The PDK used here is ASAP7 with modified .lib files: the timing, capacitance and power values were changed, while the .lef, .gds and wire RC files are unchanged. All results below are for the modified .lib, and differ from what the original PDK gives.

### src/rtl/pipelined_accumulator_pkg.sv
// Shared helpers for the pipelined vector accumulator: lane count,
// sign extension and the saturating add used when saturation is built in.
package pipelined_accumulator_pkg;

    localparam int EXT_W = 64;

    function automatic int num_lanes(input int log2_no_in);
        return 1 << log2_no_in;
    endfunction

    // Sign-extends the low 'w' bits of val to EXT_W bits.
    function automatic logic signed [EXT_W-1:0] sign_ext(input logic [EXT_W-1:0] val,
                                                         input int w);
        logic signed [EXT_W-1:0] t;
        t = $signed(val << (EXT_W - w));
        return t >>> (EXT_W - w);
    endfunction

    // Adds two already sign-extended operands and clamps to a signed w-bit range.
    function automatic logic signed [EXT_W-1:0] sat_add(input logic signed [EXT_W-1:0] a,
                                                        input logic signed [EXT_W-1:0] b,
                                                        input int w);
        logic signed [EXT_W-1:0] s;
        logic signed [EXT_W-1:0] hi;
        logic signed [EXT_W-1:0] lo;
        s  = a + b;
        hi = (64'sd1 <<< (w - 1)) - 64'sd1;
        lo = -hi - 64'sd1;
        if (s > hi)
            return hi;
        else if (s < lo)
            return lo;
        else
            return s;
    endfunction

endpackage

### src/rtl/pipelined_vec_accumulator_level.sv
// One registered level of the adder tree: M inputs reduced to M/2 pairwise
// sums, each wrapped to W bits.
module pa_adder_level
    import pipelined_accumulator_pkg::*;
#(
    parameter int M = 2,
    parameter int W = 16
) (
    input  logic                 clk,
    input  logic                 rst,
    input  logic [M*W-1:0]       i_data,
    output logic [(M/2)*W-1:0]   o_data
);

    logic [(M/2)*W-1:0] r_sum;

    always_ff @(posedge clk) begin
        if (rst) begin
            r_sum <= '0;
        end else begin
            for (int j = 0; j < M/2; j++) begin
                r_sum[j*W +: W] <= i_data[(2*j)*W +: W] + i_data[(2*j+1)*W +: W];
            end
        end
    end

    assign o_data = r_sum;

endmodule

### src/rtl/pipelined_vec_accumulator.sv
// Registered binary adder tree feeding a running accumulator; new_sum restarts
// the total. Define PIPELINED_ACC_SATURATE_EN to saturate the accumulator add.
module pipelined_vec_accumulator
    import pipelined_accumulator_pkg::*;
#(
    parameter int IN_BITWIDTH  = 16,
    parameter int OUT_BITWIDTH = 16,
    parameter int LOG2_NO_IN   = 2
) (
    input  logic                                             clk,
    input  logic                                             rst,
    input  logic                                             new_sum,
    input  logic [num_lanes(LOG2_NO_IN)*IN_BITWIDTH-1:0]     data_in,
    output logic [OUT_BITWIDTH-1:0]                          data_out
);

    localparam int N = num_lanes(LOG2_NO_IN);

    // All tree levels packed back to back: level k starts at lane 2N - 2*(N>>k).
    logic [(2*N-1)*OUT_BITWIDTH-1:0] w_tree;
    logic signed [OUT_BITWIDTH-1:0]  w_tree_sum;
    logic signed [OUT_BITWIDTH-1:0]  w_acc_next;
    logic signed [OUT_BITWIDTH-1:0]  r_acc;
    logic                            w_ns_d;

    for (genvar i = 0; i < N; i++) begin : g_sext
        assign w_tree[i*OUT_BITWIDTH +: OUT_BITWIDTH] =
            OUT_BITWIDTH'(sign_ext(EXT_W'(data_in[i*IN_BITWIDTH +: IN_BITWIDTH]), IN_BITWIDTH));
    end

    for (genvar k = 1; k <= LOG2_NO_IN; k++) begin : g_level
        localparam int M_IN    = N >> (k - 1);
        localparam int OFF_IN  = 2*N - 2*M_IN;
        localparam int OFF_OUT = 2*N - M_IN;
        pa_adder_level #(
            .M (M_IN),
            .W (OUT_BITWIDTH)
        ) u_level (
            .clk    (clk),
            .rst    (rst),
            .i_data (w_tree[OFF_IN*OUT_BITWIDTH  +: M_IN*OUT_BITWIDTH]),
            .o_data (w_tree[OFF_OUT*OUT_BITWIDTH +: (M_IN/2)*OUT_BITWIDTH])
        );
    end

    assign w_tree_sum = w_tree[(2*N-2)*OUT_BITWIDTH +: OUT_BITWIDTH];

    if (LOG2_NO_IN == 0) begin : g_ns_direct
        assign w_ns_d = new_sum;
    end else begin : g_ns_pipe
        logic [LOG2_NO_IN-1:0] r_ns_pipe;
        always_ff @(posedge clk) begin
            if (rst) begin
                r_ns_pipe <= '0;
            end else begin
                r_ns_pipe[0] <= new_sum;
                for (int j = 1; j < LOG2_NO_IN; j++) begin
                    r_ns_pipe[j] <= r_ns_pipe[j-1];
                end
            end
        end
        assign w_ns_d = r_ns_pipe[LOG2_NO_IN-1];
    end

`ifdef PIPELINED_ACC_SATURATE_EN
    assign w_acc_next = OUT_BITWIDTH'(sat_add(EXT_W'(r_acc), EXT_W'(w_tree_sum), OUT_BITWIDTH));
`else
    assign w_acc_next = r_acc + w_tree_sum;
`endif

    // Accumulator stage: a restarting vector replaces the old total outright.
    always_ff @(posedge clk) begin
        if (rst)
            r_acc <= '0;
        else if (w_ns_d)
            r_acc <= w_tree_sum;
        else
            r_acc <= w_acc_next;
    end

    assign data_out = r_acc;

endmodule

### config.mk
export PLATFORM = asap7
export DESIGN_NAME = pipelined_vec_accumulator
export DESIGN_NICKNAME = d
export VERILOG_FILES = /design/src/rtl/pipelined_accumulator_pkg.sv /design/src/rtl/pipelined_vec_accumulator_level.sv /design/src/rtl/pipelined_vec_accumulator.sv
export SDC_FILE = /design/constraint.sdc
export NUM_CORES = 1
export LEC_CHECK = 0
export BUFFER_PORTS_ARGS = -buffer_cell BUFx2_ASAP7_75t_R
export CORE_MARGIN = 2
export CORE_UTILIZATION = 54
export CORNER = WC
export DETAILED_ROUTE_END_ITERATION = 7
export PLACE_DENSITY = 0.8
export SYNTH_ARGS = -nofsm -noshare
export SYNTH_HDL_FRONTEND = slang
export SYNTH_SLANG_ARGS = --single-unit
export WC_NLDM_LIB_FILES = /design/modified/asap7sc7p5t_AO_RVT_SS_nldm_211120.lib /design/modified/asap7sc7p5t_INVBUF_RVT_SS_nldm_220122.lib /design/modified/asap7sc7p5t_OA_RVT_SS_nldm_211120.lib /design/modified/asap7sc7p5t_SIMPLE_RVT_SS_nldm_211120.lib /design/modified/asap7sc7p5t_SEQ_RVT_SS_nldm_220123.lib
### constraint.sdc
# times in ps, capacitances in fF
create_clock -name clk -period 740 [get_ports clk]
set_input_delay 74 -clock clk [delete_from_list [all_inputs] [get_ports clk]]
set_output_delay 74 -clock clk [all_outputs]
set_load 10 [all_outputs]
### asap7_excerpts/config.mk
# Some lines of asap7/config.mk
# The design's config.mk overrides what is set with ?=.
export DONT_USE_CELLS          = *x1p*_ASAP7* *xp*_ASAP7*
export DONT_USE_CELLS          += SDF* ICG*
export IO_PLACER_H             ?= M4
export IO_PLACER_V             ?= M5
export PLACE_DENSITY ?= 0.60
export MIN_ROUTING_LAYER       ?= M2
export MIN_CLK_ROUTING_LAYER   ?= M4
export MAX_ROUTING_LAYER       ?= M7
### asap7_excerpts/tech.lef
# Some lines of asap7/lef/asap7_tech_1x_201209.lef
LAYER M2
  TYPE ROUTING ;
  DIRECTION HORIZONTAL ;
  WIDTH 0.018 ;
  PITCH 0.045 0.036 ;
END M2
LAYER M3
  TYPE ROUTING ;
  DIRECTION VERTICAL ;
  PITCH 0.036 ;
  WIDTH 0.018 ;
END M3
LAYER M4
  TYPE ROUTING ;
  DIRECTION HORIZONTAL ;
  PITCH 0.048 ;
  WIDTH 0.024 ;
END M4
LAYER M5
  TYPE ROUTING ;
  DIRECTION VERTICAL ;
  PITCH 0.048 ;
  WIDTH 0.024 ;
END M5
LAYER M6
  TYPE ROUTING ;
  DIRECTION HORIZONTAL ;
  PITCH 0.064 ;
  WIDTH 0.032 ;
END M6
LAYER M7
  TYPE ROUTING ;
  DIRECTION VERTICAL ;
  PITCH 0.064 ;
  WIDTH 0.032 ;
  TYPE ROUTING ;
  DIRECTION VERTICAL ;
END M7
# Some lines of asap7/lef/asap7sc7p5t_28_R_1x_220121a.lef
SITE asap7sc7p5t
  CLASS CORE ;
  SIZE 0.054 BY 0.270 ;
END asap7sc7p5t
### asap7_excerpts/setRC.tcl
# Some lines of asap7/setRC.tcl
# kohm/um and fF/um, for estimates until the routed wires are extracted.
set_layer_rc -layer M2 -resistance 4.62311E-02 -capacitance 1.84542E-01
set_layer_rc -layer M3 -resistance 3.63251E-02 -capacitance 1.53955E-01
set_layer_rc -layer M4 -resistance 2.03083E-02 -capacitance 1.89434E-01
set_layer_rc -layer M5 -resistance 1.93005E-02 -capacitance 1.71593E-01
set_layer_rc -layer M6 -resistance 1.18619E-02 -capacitance 1.76146E-01
set_layer_rc -layer M7 -resistance 1.25311E-02 -capacitance 1.47030E-01
set_wire_rc -signal -resistance 3.23151E-02 -capacitance 1.73323E-01
set_wire_rc -clock -resistance 5.13971E-02 -capacitance 1.44549E-01
### asap7_excerpts/modified/cells.lib
/* modified .lib (not the original values) */
/* An excerpt, not the whole library; the values are the modified ones that the flow read. Cells:
   for some kinds of gate, the type with the most total area after synthesis of run 1. Some cells of
   the worst setup path after layout of run 1 are included. Some of that path's arcs have their
   delay table, with only the index points near the path's slews and loads. Of an arc's conditions,
   only those that set its delay on the path are kept. The other tables are samples, cut to their
   first index points. All files have the units and conditions of the first. Everything else is left
   out. */
/* /design/modified/asap7sc7p5t_AO_RVT_SS_nldm_211120.lib (modified) */
library (asap7sc7p5t_AO_RVT_SS_nldm_211120) {
  delay_model : table_lookup;
  capacitive_load_unit (1,ff);
  leakage_power_unit : "1pW";
  time_unit : "1ps";
  voltage_unit : "1V";
  nom_voltage : 0.63;
  lu_table_template (delay_template_7x7_x1) {
    variable_1 : input_net_transition;
    variable_2 : total_output_net_capacitance;
  }
  cell (AOI21x1_ASAP7_75t_R) {
    area : 0.11664;
    leakage_power () {
      value : 3291.96;
    }
    pin (Y) {
      direction : output;
      function : "(!A1 * !B) + (!A2 * !B)";
      max_capacitance : 23.04;
      timing () {
        related_pin : "A1";
        timing_sense : negative_unate;
        timing_type : combinational;
        cell_rise (delay_template_7x7_x1) {
          index_1 ("5, 10");
          index_2 ("0.36, 0.72, 1.44");
          values ( \
            "18.0667, 21.754, 28.8537", \
            "19.8501, 23.5643, 30.7666" \
          );
        }
      }
    }
    pin (A1) {
      direction : input;
      capacitance : 0.977977;
      rise_capacitance : 0.969769;
      fall_capacitance : 0.977977;
    }
    pin (A2) {
      direction : input;
      capacitance : 0.841084;
      rise_capacitance : 0.841084;
      fall_capacitance : 0.838948;
    }
    pin (B) {
      direction : input;
      capacitance : 1.01303;
      rise_capacitance : 1.01303;
      fall_capacitance : 1.01103;
    }
  }
}
/* /design/modified/asap7sc7p5t_INVBUF_RVT_SS_nldm_220122.lib (modified) */
library (asap7sc7p5t_INVBUF_RVT_SS_nldm_211120) {
  lu_table_template (delay_template_7x7_x1) {
    variable_1 : input_net_transition;
    variable_2 : total_output_net_capacitance;
  }
  cell (BUFx2_ASAP7_75t_R) {
    area : 0.0729;
    leakage_power () {
      value : 3413.48;
    }
    pin (Y) {
      direction : output;
      function : "A";
      max_capacitance : 92.16;
      timing () {
        related_pin : "A";
        timing_sense : positive_unate;
        timing_type : combinational;
        cell_rise (delay_template_7x7_x1) {
          index_1 ("5, 10");
          index_2 ("1.44, 2.88");
          values ( \
            "30.5089, 37.131", \
            "32.8803, 39.532" \
          );
        }
      }
    }
    pin (A) {
      direction : input;
      capacitance : 0.592605;
      rise_capacitance : 0.592605;
      fall_capacitance : 0.592459;
    }
  }
  cell (INVx1_ASAP7_75t_R) {
    area : 0.04374;
    leakage_power () {
      value : 650.585;
    }
    pin (Y) {
      direction : output;
      function : "!A";
      max_capacitance : 46.08;
    }
    pin (A) {
      direction : input;
      capacitance : 0.763971;
      rise_capacitance : 0.763971;
      fall_capacitance : 0.763108;
    }
  }
  cell (INVx4_ASAP7_75t_R) {
    area : 0.08748;
    pin (Y) {
      direction : output;
      function : "!A";
      max_capacitance : 184.32;
      timing () {
        related_pin : "A";
        timing_sense : negative_unate;
        timing_type : combinational;
        cell_rise (delay_template_7x7_x1) {
          index_1 ("40, 80");
          index_2 ("2.88, 5.76");
          values ( \
            "34.2016, 46.3841", \
            "45.1235, 62.2208" \
          );
        }
      }
    }
    pin (A) {
      direction : input;
      capacitance : 2.86564;
      rise_capacitance : 2.86564;
      fall_capacitance : 2.86312;
    }
  }
}
/* /design/modified/asap7sc7p5t_OA_RVT_SS_nldm_211120.lib (modified) */
library (asap7sc7p5t_OA_RVT_SS_nldm_211120) {
  lu_table_template (delay_template_7x7_x1) {
    variable_1 : input_net_transition;
    variable_2 : total_output_net_capacitance;
  }
  cell (OA211x2_ASAP7_75t_R) {
    area : 0.11664;
    pin (Y) {
      direction : output;
      function : "(A1 * B * C) + (A2 * B * C)";
      max_capacitance : 92.16;
      timing () {
        related_pin : "B";
        timing_sense : positive_unate;
        timing_type : combinational;
        when : "(A1 * A2 * C)";
        cell_fall (delay_template_7x7_x1) {
          index_1 ("10, 20, 40");
          index_2 ("1.44, 2.88, 5.76");
          values ( \
            "53.2815, 59.3823, 68.9689", \
            "56.4201, 62.5183, 72.09", \
            "63.304, 69.3981, 79.016" \
          );
        }
      }
    }
    pin (A1) {
      direction : input;
      capacitance : 0.416317;
      rise_capacitance : 0.41405;
      fall_capacitance : 0.416317;
    }
    pin (A2) {
      direction : input;
      capacitance : 0.442891;
      rise_capacitance : 0.442891;
      fall_capacitance : 0.442477;
    }
    pin (B) {
      direction : input;
      capacitance : 0.335747;
      rise_capacitance : 0.335747;
      fall_capacitance : 0.33114;
    }
    pin (C) {
      direction : input;
      capacitance : 0.345144;
      rise_capacitance : 0.345144;
      fall_capacitance : 0.338807;
    }
  }
  cell (OA21x2_ASAP7_75t_R) {
    area : 0.10206;
    leakage_power () {
      value : 2196.2;
    }
    pin (Y) {
      direction : output;
      function : "(A1 * B) + (A2 * B)";
      max_capacitance : 92.16;
      timing () {
        related_pin : "A1";
        timing_sense : positive_unate;
        timing_type : combinational;
        cell_fall (delay_template_7x7_x1) {
          index_1 ("20, 40");
          index_2 ("1.44, 2.88");
          values ( \
            "39.0899, 44.2912", \
            "43.7413, 48.9083" \
          );
        }
      }
    }
    pin (A1) {
      direction : input;
      capacitance : 0.471965;
      rise_capacitance : 0.467665;
      fall_capacitance : 0.471965;
    }
    pin (A2) {
      direction : input;
      capacitance : 0.49949;
      rise_capacitance : 0.49949;
      fall_capacitance : 0.498773;
    }
    pin (B) {
      direction : input;
      capacitance : 0.489079;
      rise_capacitance : 0.489079;
      fall_capacitance : 0.483503;
    }
  }
}
/* /design/modified/asap7sc7p5t_SIMPLE_RVT_SS_nldm_211120.lib (modified) */
library (asap7sc7p5t_SIMPLE_RVT_SS_nldm_211120) {
  lu_table_template (delay_template_7x7_x1) {
    variable_1 : input_net_transition;
    variable_2 : total_output_net_capacitance;
  }
  power_lut_template (power_template_7x7_x1) {
    variable_1 : input_transition_time;
    variable_2 : total_output_net_capacitance;
  }
  cell (AND2x2_ASAP7_75t_R) {
    area : 0.08748;
    leakage_power () {
      value : 2055.2;
    }
    pin (Y) {
      direction : output;
      function : "(A * B)";
      max_capacitance : 92.16;
      timing () {
        related_pin : "A";
        timing_sense : positive_unate;
        timing_type : combinational;
        cell_rise (delay_template_7x7_x1) {
          index_1 ("5, 10, 20");
          index_2 ("1.44, 2.88, 5.76");
          values ( \
            "34.8479, 41.8353, 54.1421", \
            "36.6039, 43.5879, 55.9034", \
            "39.83, 46.7922, 59.1038" \
          );
        }
      }
      internal_power () {
        related_pin : "B";
        rise_power (power_template_7x7_x1) {
          index_1 ("5, 10, 20");
          index_2 ("1.44, 2.88");
          values ( \
            "0.158287, 0.165184", \
            "0.156351, 0.162791", \
            "0.152303, 0.158267" \
          );
        }
      }
    }
    pin (A) {
      direction : input;
      capacitance : 0.411696;
      rise_capacitance : 0.411696;
      fall_capacitance : 0.402182;
    }
    pin (B) {
      direction : input;
      capacitance : 0.451157;
      rise_capacitance : 0.450697;
      fall_capacitance : 0.451157;
    }
  }
  cell (FAx1_ASAP7_75t_R) {
    area : 0.20412;
    pin (CON) {
      direction : output;
      function : "(!A * !B) + (!A * !CI) + (!B * !CI)";
      max_capacitance : 46.08;
      timing () {
        related_pin : "B";
        timing_sense : negative_unate;
        timing_type : combinational;
        when : "(A * !CI)";
        cell_fall (delay_template_7x7_x1) {
          index_1 ("40, 80");
          index_2 ("0.72, 1.44, 2.88, 5.76");
          values ( \
            "56.2006, 67.3298, 88.7551, 130.302", \
            "74.1607, 88.3912, 111.926, 153.917" \
          );
        }
      }
    }
    pin (SN) {
      direction : output;
      function : "(A * B * !CI) + (A * !B * CI) + (!A * B * CI) + (!A * !B * !CI)";
      max_capacitance : 46.08;
    }
    pin (A) {
      direction : input;
      capacitance : 2.20266;
      rise_capacitance : 2.20266;
      fall_capacitance : 2.19834;
    }
    pin (B) {
      direction : input;
      capacitance : 2.4101;
      rise_capacitance : 2.40876;
      fall_capacitance : 2.4101;
    }
    pin (CI) {
      direction : input;
      capacitance : 1.82889;
      rise_capacitance : 1.82286;
      fall_capacitance : 1.82889;
    }
  }
  cell (MAJx2_ASAP7_75t_R) {
    area : 0.13122;
    leakage_power () {
      value : 2959.72;
    }
    pin (Y) {
      direction : output;
      function : "(A * B) + (A * C) + (B * C)";
      max_capacitance : 92.16;
      timing () {
        related_pin : "C";
        timing_sense : positive_unate;
        timing_type : combinational;
        when : "(!A * B)";
        cell_fall (delay_template_7x7_x1) {
          index_1 ("10, 20, 40, 80, 160");
          index_2 ("1.44, 2.88");
          values ( \
            "70.7132, 79.7696", \
            "75.6615, 84.694", \
            "84.5143, 93.5307", \
            "99.1153, 108.435", \
            "119.516, 129.289" \
          );
        }
      }
    }
    pin (A) {
      direction : input;
      capacitance : 0.728203;
      rise_capacitance : 0.727828;
      fall_capacitance : 0.728203;
    }
    pin (B) {
      direction : input;
      capacitance : 1.37056;
      rise_capacitance : 1.35956;
      fall_capacitance : 1.37056;
    }
    pin (C) {
      direction : input;
      capacitance : 1.15623;
      rise_capacitance : 1.15623;
      fall_capacitance : 1.154;
    }
  }
  cell (NAND2x1_ASAP7_75t_R) {
    area : 0.08748;
    leakage_power () {
      value : 1234.08;
    }
    pin (Y) {
      direction : output;
      function : "(!A) + (!B)";
      max_capacitance : 46.08;
      timing () {
        related_pin : "A";
        timing_sense : negative_unate;
        timing_type : combinational;
        cell_rise (delay_template_7x7_x1) {
          index_1 ("5, 10");
          index_2 ("0.72, 1.44, 2.88");
          values ( \
            "19.776, 26.0467, 38.3239", \
            "21.9483, 28.2728, 40.601" \
          );
        }
      }
    }
    pin (A) {
      direction : input;
      capacitance : 0.878654;
      rise_capacitance : 0.878654;
      fall_capacitance : 0.847799;
    }
    pin (B) {
      direction : input;
      capacitance : 0.878222;
      rise_capacitance : 0.878134;
      fall_capacitance : 0.878222;
    }
  }
  cell (NOR2x1_ASAP7_75t_R) {
    area : 0.08748;
    leakage_power () {
      value : 2366.93;
    }
    pin (Y) {
      direction : output;
      function : "(!A * !B)";
      max_capacitance : 46.08;
      timing () {
        related_pin : "A";
        timing_sense : negative_unate;
        timing_type : combinational;
        cell_rise (delay_template_7x7_x1) {
          index_1 ("5, 10");
          index_2 ("0.72, 1.44");
          values ( \
            "16.7336, 22.3138", \
            "18.6922, 24.3137" \
          );
        }
      }
    }
    pin (A) {
      direction : input;
      capacitance : 1.13765;
      rise_capacitance : 1.10484;
      fall_capacitance : 1.13765;
    }
    pin (B) {
      direction : input;
      capacitance : 1.15634;
      rise_capacitance : 1.15634;
      fall_capacitance : 1.15426;
    }
  }
  cell (OR3x1_ASAP7_75t_R) {
    area : 0.08748;
    leakage_power () {
      value : 2211.2;
    }
    pin (Y) {
      direction : output;
      function : "(A) + (B) + (C)";
      max_capacitance : 46.08;
      timing () {
        related_pin : "A";
        timing_sense : positive_unate;
        timing_type : combinational;
        cell_fall (delay_template_7x7_x1) {
          index_1 ("10, 20, 40, 80");
          index_2 ("0.72, 1.44, 2.88");
          values ( \
            "56.1875, 63.7586, 76.1347", \
            "59.2206, 66.7898, 79.1476", \
            "66.8154, 74.3377, 86.7028", \
            "79.7166, 87.873, 100.518" \
          );
        }
      }
    }
    pin (A) {
      direction : input;
      capacitance : 0.565654;
      rise_capacitance : 0.565654;
      fall_capacitance : 0.564892;
    }
    pin (B) {
      direction : input;
      capacitance : 0.52623;
      rise_capacitance : 0.519438;
      fall_capacitance : 0.52623;
    }
    pin (C) {
      direction : input;
      capacitance : 0.526767;
      rise_capacitance : 0.517565;
      fall_capacitance : 0.526767;
    }
  }
  cell (XOR2x2_ASAP7_75t_R) {
    area : 0.16038;
    leakage_power () {
      value : 5036.04;
    }
    pin (Y) {
      direction : output;
      function : "(A * !B) + (!A * B)";
      max_capacitance : 92.16;
      timing () {
        related_pin : "A";
        timing_sense : positive_unate;
        timing_type : combinational;
        when : "!B";
        cell_rise (delay_template_7x7_x1) {
          index_1 ("5, 10");
          index_2 ("1.44, 2.88, 5.76");
          values ( \
            "50.8627, 60.2638, 76.462", \
            "53.1054, 62.4865, 78.6732" \
          );
        }
      }
      internal_power () {
        related_pin : "B";
        when : "!A";
        rise_power (power_template_7x7_x1) {
          index_1 ("5, 10, 20");
          index_2 ("1.44, 2.88, 5.76");
          values ( \
            "0.159668, 0.164551, 0.17004", \
            "0.158688, 0.163374, 0.168908", \
            "0.157363, 0.161863, 0.167291" \
          );
        }
      }
    }
    pin (A) {
      direction : input;
      capacitance : 1.12685;
      rise_capacitance : 1.04206;
      fall_capacitance : 1.12685;
    }
    pin (B) {
      direction : input;
      capacitance : 1.19854;
      rise_capacitance : 1.19854;
      fall_capacitance : 1.18789;
    }
  }
}
/* /design/modified/asap7sc7p5t_SEQ_RVT_SS_nldm_220123.lib (modified) */
library (asap7sc7p5t_SEQ_RVT_SS_nldm_220123) {
  lu_table_template (delay_template_7x7) {
    variable_1 : input_net_transition;
    variable_2 : total_output_net_capacitance;
  }
  power_lut_template (passive_power_template_7x1) {
    variable_1 : input_transition_time;
  }
  cell (DFFHQNx1_ASAP7_75t_R) {
    area : 0.2916;
    leakage_power () {
      value : 3588.99;
    }
    pin (QN) {
      direction : output;
      function : "IQN";
      max_capacitance : 46.08;
      timing () {
        related_pin : "CLK";
        timing_sense : non_unate;
        timing_type : rising_edge;
        cell_fall (delay_template_7x7) {
          index_1 ("40, 80");
          index_2 ("2.88, 5.76");
          values ( \
            "104.643, 124.08", \
            "115.48, 134.915" \
          );
        }
      }
    }
    pin (CLK) {
      direction : input;
      capacitance : 0.486835;
      rise_capacitance : 0.486758;
      fall_capacitance : 0.486835;
      internal_power () {
        when : "(!D * !QN)";
        fall_power (passive_power_template_7x1) {
          index_1 ("5, 10");
          values ( \
            "0.47838, 0.476151" \
          );
        }
      }
    }
    pin (D) {
      direction : input;
      capacitance : 0.571951;
      rise_capacitance : 0.571951;
      fall_capacitance : 0.565336;
    }
    ff (IQN,IQNN) {
      clocked_on : "CLK";
      next_state : "!D";
    }
  }
}
# results with the modified .lib
-- Word-level counts from Yosys, hierarchy flattened
Index checks and enable logic that the tools add are counted.
W data, S select, Z words.
- add/subtract/negate cells: 4
- multiplexer cells: 1
- operators by type and width (cell ; count):
    $add A16 B16 Y16 ; 4
    $mux W16 ; 1
- bits in registers: 66
- input port bits: 67
- output and inout port bits: 16
- logic and storage cells: 9

-- Logic depth before layout (Yosys ltp)
Gate-level depths: netlist of run 1.
- depth after elaboration: 2
- mapped depth: 9
- mapped depth without buffers: 9

-- Hierarchy
Synthesis of run 1 repeated with hierarchy kept, for this count alone.
- cell total of the unflattened synthesis: 782
- area total of the unflattened synthesis: 97.686 µm²
- by module, submodules not included (module ; instances ; cells an instance ; area each (µm²) ; seq. area each (µm²)):
    pa_adder_level (g_level[1].u_level) ; 1 ; 356 ; 44.950 ; 9.331
    pipelined_vec_accumulator ; 1 ; 248 ; 29.802 ; 5.249
    pa_adder_level (g_level[2].u_level) ; 1 ; 178 ; 22.934 ; 4.666

-- Least setup slack after synthesis of run 1
No wires, ideal clock.
- path type: register to register
- from: register r_acc[1] (netlist: data_out[1])
- to: register r_acc[14] (netlist: data_out[14])
- library setup time: 11.1 ps
- arrival time: 894.7 ps
- required time: 728.9 ps
- setup slack: -165.8 ps
- cell stages (with the launch flop): 10
- path buffers: 0
- period minus slack after synthesis: 905.8 ps
- cells stage by stage: DFFHQNx1 > INVx1 > FAx1 > MAJx2 > MAJx2 > OA21x2 > OA31x2 > OR3x1 > OA211x2 > OR3x2
- longest elaborated chain between the ends: 2
- RTL lines (what ; line ; source):
    from (decl) ; pipelined_vec_accumulator.sv:23 ; logic signed [OUT_BITWIDTH-1:0] r_acc;
    from (signal assigned) ; pipelined_vec_accumulator.sv:76 ; r_acc <= w_tree_sum;
    from (signal assigned) ; pipelined_vec_accumulator.sv:78 ; r_acc <= w_acc_next;
    $add A16 B16 Y16 ; pipelined_vec_accumulator.sv:68 ; assign w_acc_next = r_acc + w_tree_sum;
    $mux W16 ; pipelined_vec_accumulator.sv:75 ; else if (w_ns_d)
No other way between the ends.
A chain may end at the register's enable or synchronous reset.

-- Worst setup path in the final report of run 1
Ends and elaborated chain as after synthesis.

-- Use of the excerpt's cells after synthesis of run 1
- instances and area (cell ; count ; area (µm²)):
    DFFHQNx1 ; 66 ; 19.246
    XOR2x2 ; 62 ; 9.944
    AND2x2 ; 85 ; 7.436
    MAJx2 ; 40 ; 5.249
    NAND2x1 ; 45 ; 3.937
    OA21x2 ; 28 ; 2.858
    AOI21x1 ; 19 ; 2.216
    OR3x1 ; 25 ; 2.187
    INVx1 ; 47 ; 2.056
    NOR2x1 ; 15 ; 1.312
    BUFx2 ; 15 ; 1.094
    OA211x2 ; 9 ; 1.050
    FAx1 ; 4 ; 0.816
    types not in the excerpt (25) ; 188 ; 23.736
    total ; 648 ; 83.135

-- Slew, load and delay along the final worst setup path of run 1
With extracted wires. A load is pins plus wire; the timer also models wire resistance, so a delay can differ from the table's value at that load.
- path type: register to register
- clock arrival at the launching flip-flop: 120.3 ps
- arc by arc (cell ; timing arc ; edges ; wire delay to the input (ps) ; input transition (ps) ; fanout ; output load (fF) ; cell delay (ps)):
    DFFHQNx1 ; CLK to QN ; rise to fall ; 0.0 ; 44.3 ; 3 ; 4.13 ; 114.1
    INVx4 ; A to Y ; fall to rise ; 0.3 ; 70.4 ; 2 ; 3.38 ; 45.1
    FAx1 ; B to CON ; rise to fall ; 0.2 ; 55.0 ; 2 ; 1.85 ; 81.5
    MAJx2 ; C to Y ; fall to fall ; 0.1 ; 97.0 ; 1 ; 1.23 ; 102.0
    MAJx2 ; C to Y ; fall to fall ; 0.1 ; 32.2 ; 2 ; 1.21 ; 79.6
    OA21x2 ; A1 to Y ; fall to fall ; 0.1 ; 32.1 ; 3 ; 2.16 ; 44.4
    OA31x2 ; A2 to Y ; fall to fall ; 0.3 ; 21.4 ; 3 ; 2.84 ; 44.4
    OR3x1 ; A to Y ; fall to fall ; 0.5 ; 27.3 ; 2 ; 1.62 ; 71.0
    OA211x2 ; B to Y ; fall to fall ; 0.1 ; 38.5 ; 1 ; 0.68 ; 59.5
    OR3x2 ; A to Y ; fall to fall ; 0.1 ; 19.9 ; 1 ; 0.60 ; 68.9
- arrival time: 832.7 ps
- required time: 858.1 ps
- setup slack: 25.5 ps

# results with the modified .lib
==> out/qor.yml, run 1 <==
cts_buffer_depth: 2
setup_viol: 0
synth_simple_gate_area_share_pct: 26.7
netlist_top_cells_count: "AND2x2, DFFHQNx1, XOR2x2"
syn_to_final_growth_pct: 11.6
drcViolationCount: 0
antenna_cells: 0
ys_seq_area_share_pct: 23.1
cellLeakagePower_uw: 1.40
cts_setup_buffers: 0
slew_headroom_pct: 27.1
cp_common_cell: "MAJx2"
synth.ff_latch_count: 66
min_period_over_period_pct: 96.6
path_cells: "INVx4 -> FAx1 -> MAJx2 -> MAJx2 -> OA21x2 -> OA31x2 -> OR3x1 -> OA211x2 -> OR3x2"
dp_hpwl_um: 1210
path_class: "reg -> reg"
initial_core_util_pct: 55.6
path_clk_slew_ps: 44
cp-end-kind: "flop"
vias_per_cell: 6.78
critPathArrivalTime_ps: 833
rows: 45
cpPeakStageDelay_ps: 114
post-route-util_pct: 62.0
grt_pass1_wl_um: 2320
synth_cell_types: 38
drive_gt1_share_pct: 56.9
yosysTopAreaCell: "DFFHQNx1"
grt_max_degree: 43
synthArstFlopShare_pct: 0
pre_cts_ws_ps: -2.66
crit_fanout: 3
cts_sinks: 66
dr_total_vias: 5631
cp-start-kind: "flop"
fmax_mhz: 1400
synthCells: 648
hold_viol: 0
grt_pass1_vias: 5461
final_cell_area_um2: 92.8
drv_slew: 0
place.port_buffers: 82
synth_fa_ha_area_share_pct: 7.30
synth_top_area_share_pct: 23.1
cp.required_ps: 858
cts_root_buf: "BUFx4"
ys.warnings.count: 1
cp_slowest_cell: "DFFHQNx1"
clock_latency_ps: 121
numCtsBuffers: 9
synth_comb_area_leader: "simple AND/OR/NAND/NOR gates"
vdd_drop_max_mv: 1.28
final_net_count: 807
drt_iter0_drc: 89
rsz0062_at_grt: "false"
yosys_most_used_dff: "DFFHQNx1"
boundaryPins: 83
yosys-top-cells-area: "DFFHQNx1, XOR2x2, AND2x2"
syn_nets: 719
drt-wirelength-per-cell_um: 1.70
run_status: "completed"
tightest_slew_ps: 233
power_uw: 366
place_area_um2: 91.4
hold_class: "in -> reg"
yosys.area_share.xor_xnor_pct: 19.3
syn_avg_cell_area_um2: 0.128
setup_slack_ps: 25.5
die_area_um2: 269
die_w_um: 16.4
finalClockSkew_ps: 8.12
detail-route-antenna-nets: 0
routed_wirelength_um: 1420
cts_max_level: 3
power_density_mw_per_mm2: 3940
gp_congestion: 0.563
timing.hold.ws_ps: 24.7
grt.total_usage_pct: 6.39
fp.dieH_um: 16.4
syn_area_um2: 83.1
period_minus_slack_ps: 715
core_um2: 150
maxCapViolations: 0
synth_most_common_cell: "AND2x2"
synth_compound_area_share_pct: 19.7
first_pass_iters: 4
grt_overflow: 0
cts_tree: "done"
metal layers:
metal / vias to the layer above / track usage (%) / part of all wire [%] / wire, um
M6: 0 / 0 / 0 / 0
M1: 2372 / - / - / -
M4: 42 / 2.84 / 9.3 / 131
M7: - / 0 / 0 / 0
M5: 0 / 1.80 / 3.5 / 49
M3: 221 / 13.7 / 50 / 705
M2: 2996 / 12.5 / 37 / 528
flip-flops by register name, summed over array words and instances, names as in the netlist:
signal	flops
data_out	16
g_level.u_level.o_data	48
g_ns_pipe.r_ns_pipe	2
placed cells by master (no fill, tap or decap), types with 4 or more instances in the layout:
master    synthesis  routed
BUFx2            15      93
AND2x2           85      85
DFFHQNx1         66      66
XOR2x2           62      62
NAND2x1          45      45
INVx1            47      44
MAJx2            40      40
XNOR2x2          36      36
OA21x2           28      28
OR3x1            25      25
AND3x1           24      24
OR2x2            24      24
AO21x1           22      22
AOI21x1          19      19
NOR2x1           15      15
AND4x1           13      13
OAI21x1          12      12
OA211x2           9       9
BUFx4             0       9
OA22x2            8       8
OA31x2            7       7
OR4x1             5       5
INVx3             0       4
AO221x1           4       4
FAx1              4       4
cell families (layout without fill, tap and decap cells):
group | after synthesis | in the layout
compound gates | 131 | 131
flops | 66 | 66
simple gates | 245 | 245
buf+inv | 62 | 154
fa+ha+maj | 44 | 44
xor+xnor | 100 | 100
worst max-delay path, delay by kind of cell (launching register included):
kind                     cells  cell delay [ps]
adder cells (fa/ha/maj)      3              263
AO/OA/AOI/OAI                3              148
AND/OR/NAND/NOR              2              140
flip-flops                   1              114
buffers and inverters        1               45
per-stage QoR:
stage               cells  setup TNS (ps)
floorplan             648           -32.2
global placement      814               0
detailed placement    814           -2.66
CTS                   830               0
global route          830               0
finish                830               0
power by group:
part / switching [uW] / internal, uW / total [uW]
combinational: 81.8 / 93.8 / 177
sequential: 21.7 / 111 / 133
clock: 31.9 / 24.3 / 56.3
path summary, 6_finish.rpt:
kind,startpoint,end,slack [ps],depth (start not counted)
worst max register to register,data_out[1],data_out[14],25,9
worst max-delay path,data_out[1],data_out[14],25,9
worst min register to register,g_ns_pipe.r_ns_pipe[0],g_ns_pipe.r_ns_pipe[1],72,1
worst min-delay path,new_sum,g_ns_pipe.r_ns_pipe[0],25,3
final cells by class:
type	count	area [um2]
Clock buffer	10	0.991
Clock inverter	5	0.365
Fill cell	741	56.8
Inverter	47	2.14
Multi-Input combinational cell	520	60.7
Sequential cell	66	19.2
Tap cell	90	2.62
Timing Repair Buffer	92	6.71
timing repair:
| item | in CTS | in global routing |
|---|---|---|
| hold buffers | 1 | 0 |
| endpoints found under the hold margin | 1 | 0 |
| pin swaps | 1 | 2 |
| endpoints found under the setup margin | 1 | 5 |
| resized for setup | 0 | 1 |
(Power assumes the default switching activity.)
==> run 2, diff against run 1 <==
--- a/config.mk
+++ b/config.mk
@@ -5,12 +5,12 @@
 export SDC_FILE = /design/constraint.sdc
 export NUM_CORES = 1
 export LEC_CHECK = 0
-export BUFFER_PORTS_ARGS = -buffer_cell BUFx2_ASAP7_75t_R
 export CORE_MARGIN = 2
-export CORE_UTILIZATION = 54
+export CORE_UTILIZATION = 58
 export CORNER = WC
 export DETAILED_ROUTE_END_ITERATION = 7
-export PLACE_DENSITY = 0.8
+export DONT_BUFFER_PORTS = 1
+export PLACE_DENSITY = 0.79
 export SYNTH_ARGS = -nofsm -noshare
 export SYNTH_HDL_FRONTEND = slang
 export SYNTH_SLANG_ARGS = --single-unit
# results with the modified .lib
==> run 2 against run 1 <==
Sequential share of layout area increased by 1.2 points. Non-clock buffer count decreased by 67. Cell area decreased by 5.4%. Routed wire length decreased by 1.3%. Clock skew increased by 0.50 ps. Critical endpoint unchanged. Core utilization increased by 1.6 points. Die area decreased by 5.2%. Cell count decreased by 8.6%. Register-to-register slack got worse by 8 ps. Combinational power decreased by 6%.
==> out/qor.yml, run 2 (synthesized netlist as in run 1, its figures left out) <==
drcViolationCount: 0  # unchanged
r2r-start: "data_out[1]"
final_common_cell: "AND2x2"
largest_reg_flops: 48  # unchanged
cts_setup_buffers: 0  # unchanged
core_um2: 138  # -7.8%
fp.dieH_um: 16.0  # -2.7%
fmax_mhz: 1380  # -1.1%
final_net_count: 740  # -8.3%
place_inst: 741  # -9.0%
first_pass_iters: 4  # unchanged
drive_gt1_share_pct: 52.9  # -4.0 points
multi_input_area_um2: 60.7  # unchanged
seq_area_um2: 19.2  # unchanged
cts_sinks: 66  # unchanged
power_frac_comb_pct: 46.8  # -1.5 points
grt_pass1_wl_um: 2270  # -2.1%
final_cell_area_um2: 87.8  # -5.4%
power_density_mw_per_mm2: 4050  # +2.8%
clock_latency_ps: 122  # about the same
dp_hpwl_um: 1190  # -1.9%
fillers: 707  # -4.6%
maxCapViolations: 0  # unchanged
grt_overflow: 0  # unchanged
die_area_um2: 255  # -5.2%
place_area_um2: 86.3  # -5.6%
syn_to_final_growth_pct: 5.66
drv_slew: 0  # unchanged
min_period_over_period_pct: 97.6  # +1.0 points
path_clk_slew_ps: 43  # about the same
antenna_cells: 0  # unchanged
rsz0062_at_grt: "false"
run_status: "completed"
finalClockSkew_ps: 8.62  # +0.500 ps
boundaryPins: 83  # unchanged
netSwitchingFraction_pct: 36.5  # -0.50 points
cp-start-kind: "flop"
place.port_buffers: 0  # -100%
layout_common_cells: "AND2x2, DFFHQNx1, XOR2x2"
crit_start: "data_out[1]"
hold_start: "data_in[1]"
gp_congestion: 0.576  # +2.3%
cp-end-kind: "flop"
grt.total_usage_pct: 6.54  # +0.15 points
numCtsBuffers: 9  # unchanged
hold_viol: 0  # unchanged
die_w_um: 16.0  # -2.7%
cts_max_level: 3  # unchanged
path_class: "reg -> reg"
seqPwrFrac_pct: 37.5  # +1.2 points
drt-wirelength-per-cell_um: 1.84  # +8.0%
crit_fanout: 3  # unchanged
initial_core_util_pct: 60.3  # +4.7 points
grt_pass1_vias: 5140  # -5.9%
p_switching_uw: 130  # -4.0%
cts_tree: "done"
drt_iter0_drc: 105  # +18%
cts_buffer_depth: 2  # unchanged
period_minus_slack_ps: 722  # +7.59 ps
slew_headroom_pct: 36.0  # +8.9 points
critPathArrivalTime_ps: 839  # +6 ps
clkPwrFrac_pct: 15.7  # +0.3 points
internal_power_uw: 225  # -1.9%
dr_total_vias: 5287  # -6.1%
final_cells: 759  # -8.6%
vias_per_cell: 6.97  # +2.7%
cellLeakagePower_uw: 1.29  # -8.2%
rows: 43  # -4.4%
setup_viol: 0  # unchanged
cts_root_buf: "BUFx4"
vdd_drop_max_mv: 1.71  # +34%
detail-route-antenna-nets: 0  # unchanged
routed_wirelength_um: 1400  # -1.3%
cp.required_ps: 857  # -2 ps
hold_class: "in -> reg"
tightest_slew_ps: 205  # -28.4 ps
grt_max_degree: 36  # -16%
[run 2: changes by cell type in the layout (fill, tap and decap cells not counted)]
cell and delta:
INVx1 -2, BUFx2 -67, INVx2 +2
[run 2: worst max-delay path, stage by stage, from the launching register on]
cell and delay (ps):
DFFHQNx1 114, INVx4 45, FAx1 82, MAJx2 102, MAJx2 80, OA21x2 46
OA31x2 44, OR3x1 73, OA211x2 62, OR3x2 69
[run 2: area by class of cell]
type	instances	area share, %
multi-input cells	520	69.1
flip-flops and latches	66	21.9
well taps	86	2.85
inverters	47	2.47
repair buffers	25	2.07
clock buffers	10	1.13
clock inverters	5	0.415
[run 2: path summary, 6_finish.rpt]
| kind | slack [ps] | end | cells after the start |
|---|---|---|---|
| setup reg to reg | 18 | data_out[14] | 9 |
| hold / removal | 8 | g_level[1].u_level.o_data[1] | 2 |
| setup / recovery | 18 | data_out[14] | 9 |
| hold reg to reg | 72 | g_ns_pipe.r_ns_pipe[1] | 1 |
[run 2: stage by stage]
stage	hold slack [ps]	setup TNS, ps	total power, uW	util, %	setup slack, ps
2_1_floorplan	79.9	-32.2	287	-	-19.8
3_3_place_gp	74.9	0	301	62.5	6.45
3_5_place_dp	73.5	-7.14	304	62.5	-7.14
4_1_cts	4.04	0	358	63.7	2.07
5_1_grt	6.44	0	368	63.7	4.17
6_report	7.84	0	356	63.7	17.9
[run 2: routing by layer]
layer  vias up  GRT usage [%]  wire, um  part of all wire (%)
M6           0              0         0                     0
M3         228           13.8       698                    50
M1        2238              -         -                     -
M7           -              0         0                     0
M4          47           3.56       151                    11
M5           0           2.32        63                   4.5
M2        2774           12.1       484                    35
[run 2: repair_timing]
item / CTS / global route
endpoints found under the hold margin: 12 / 0
resized for setup: 0 / 1
endpoints found under the setup margin: 1 / 4
pin swaps: 1 / 2
hold buffers: 3 / 0
[run 2: power groups by stage]
stage	sequential, uW	combinational [uW]	clock, uW
after floorplan	133	155	0
after global placement	137	164	0
after detailed placement	137	166	0
after CTS	133	167	57.0
after global routing	135	174	59.5
final	134	167	56.0
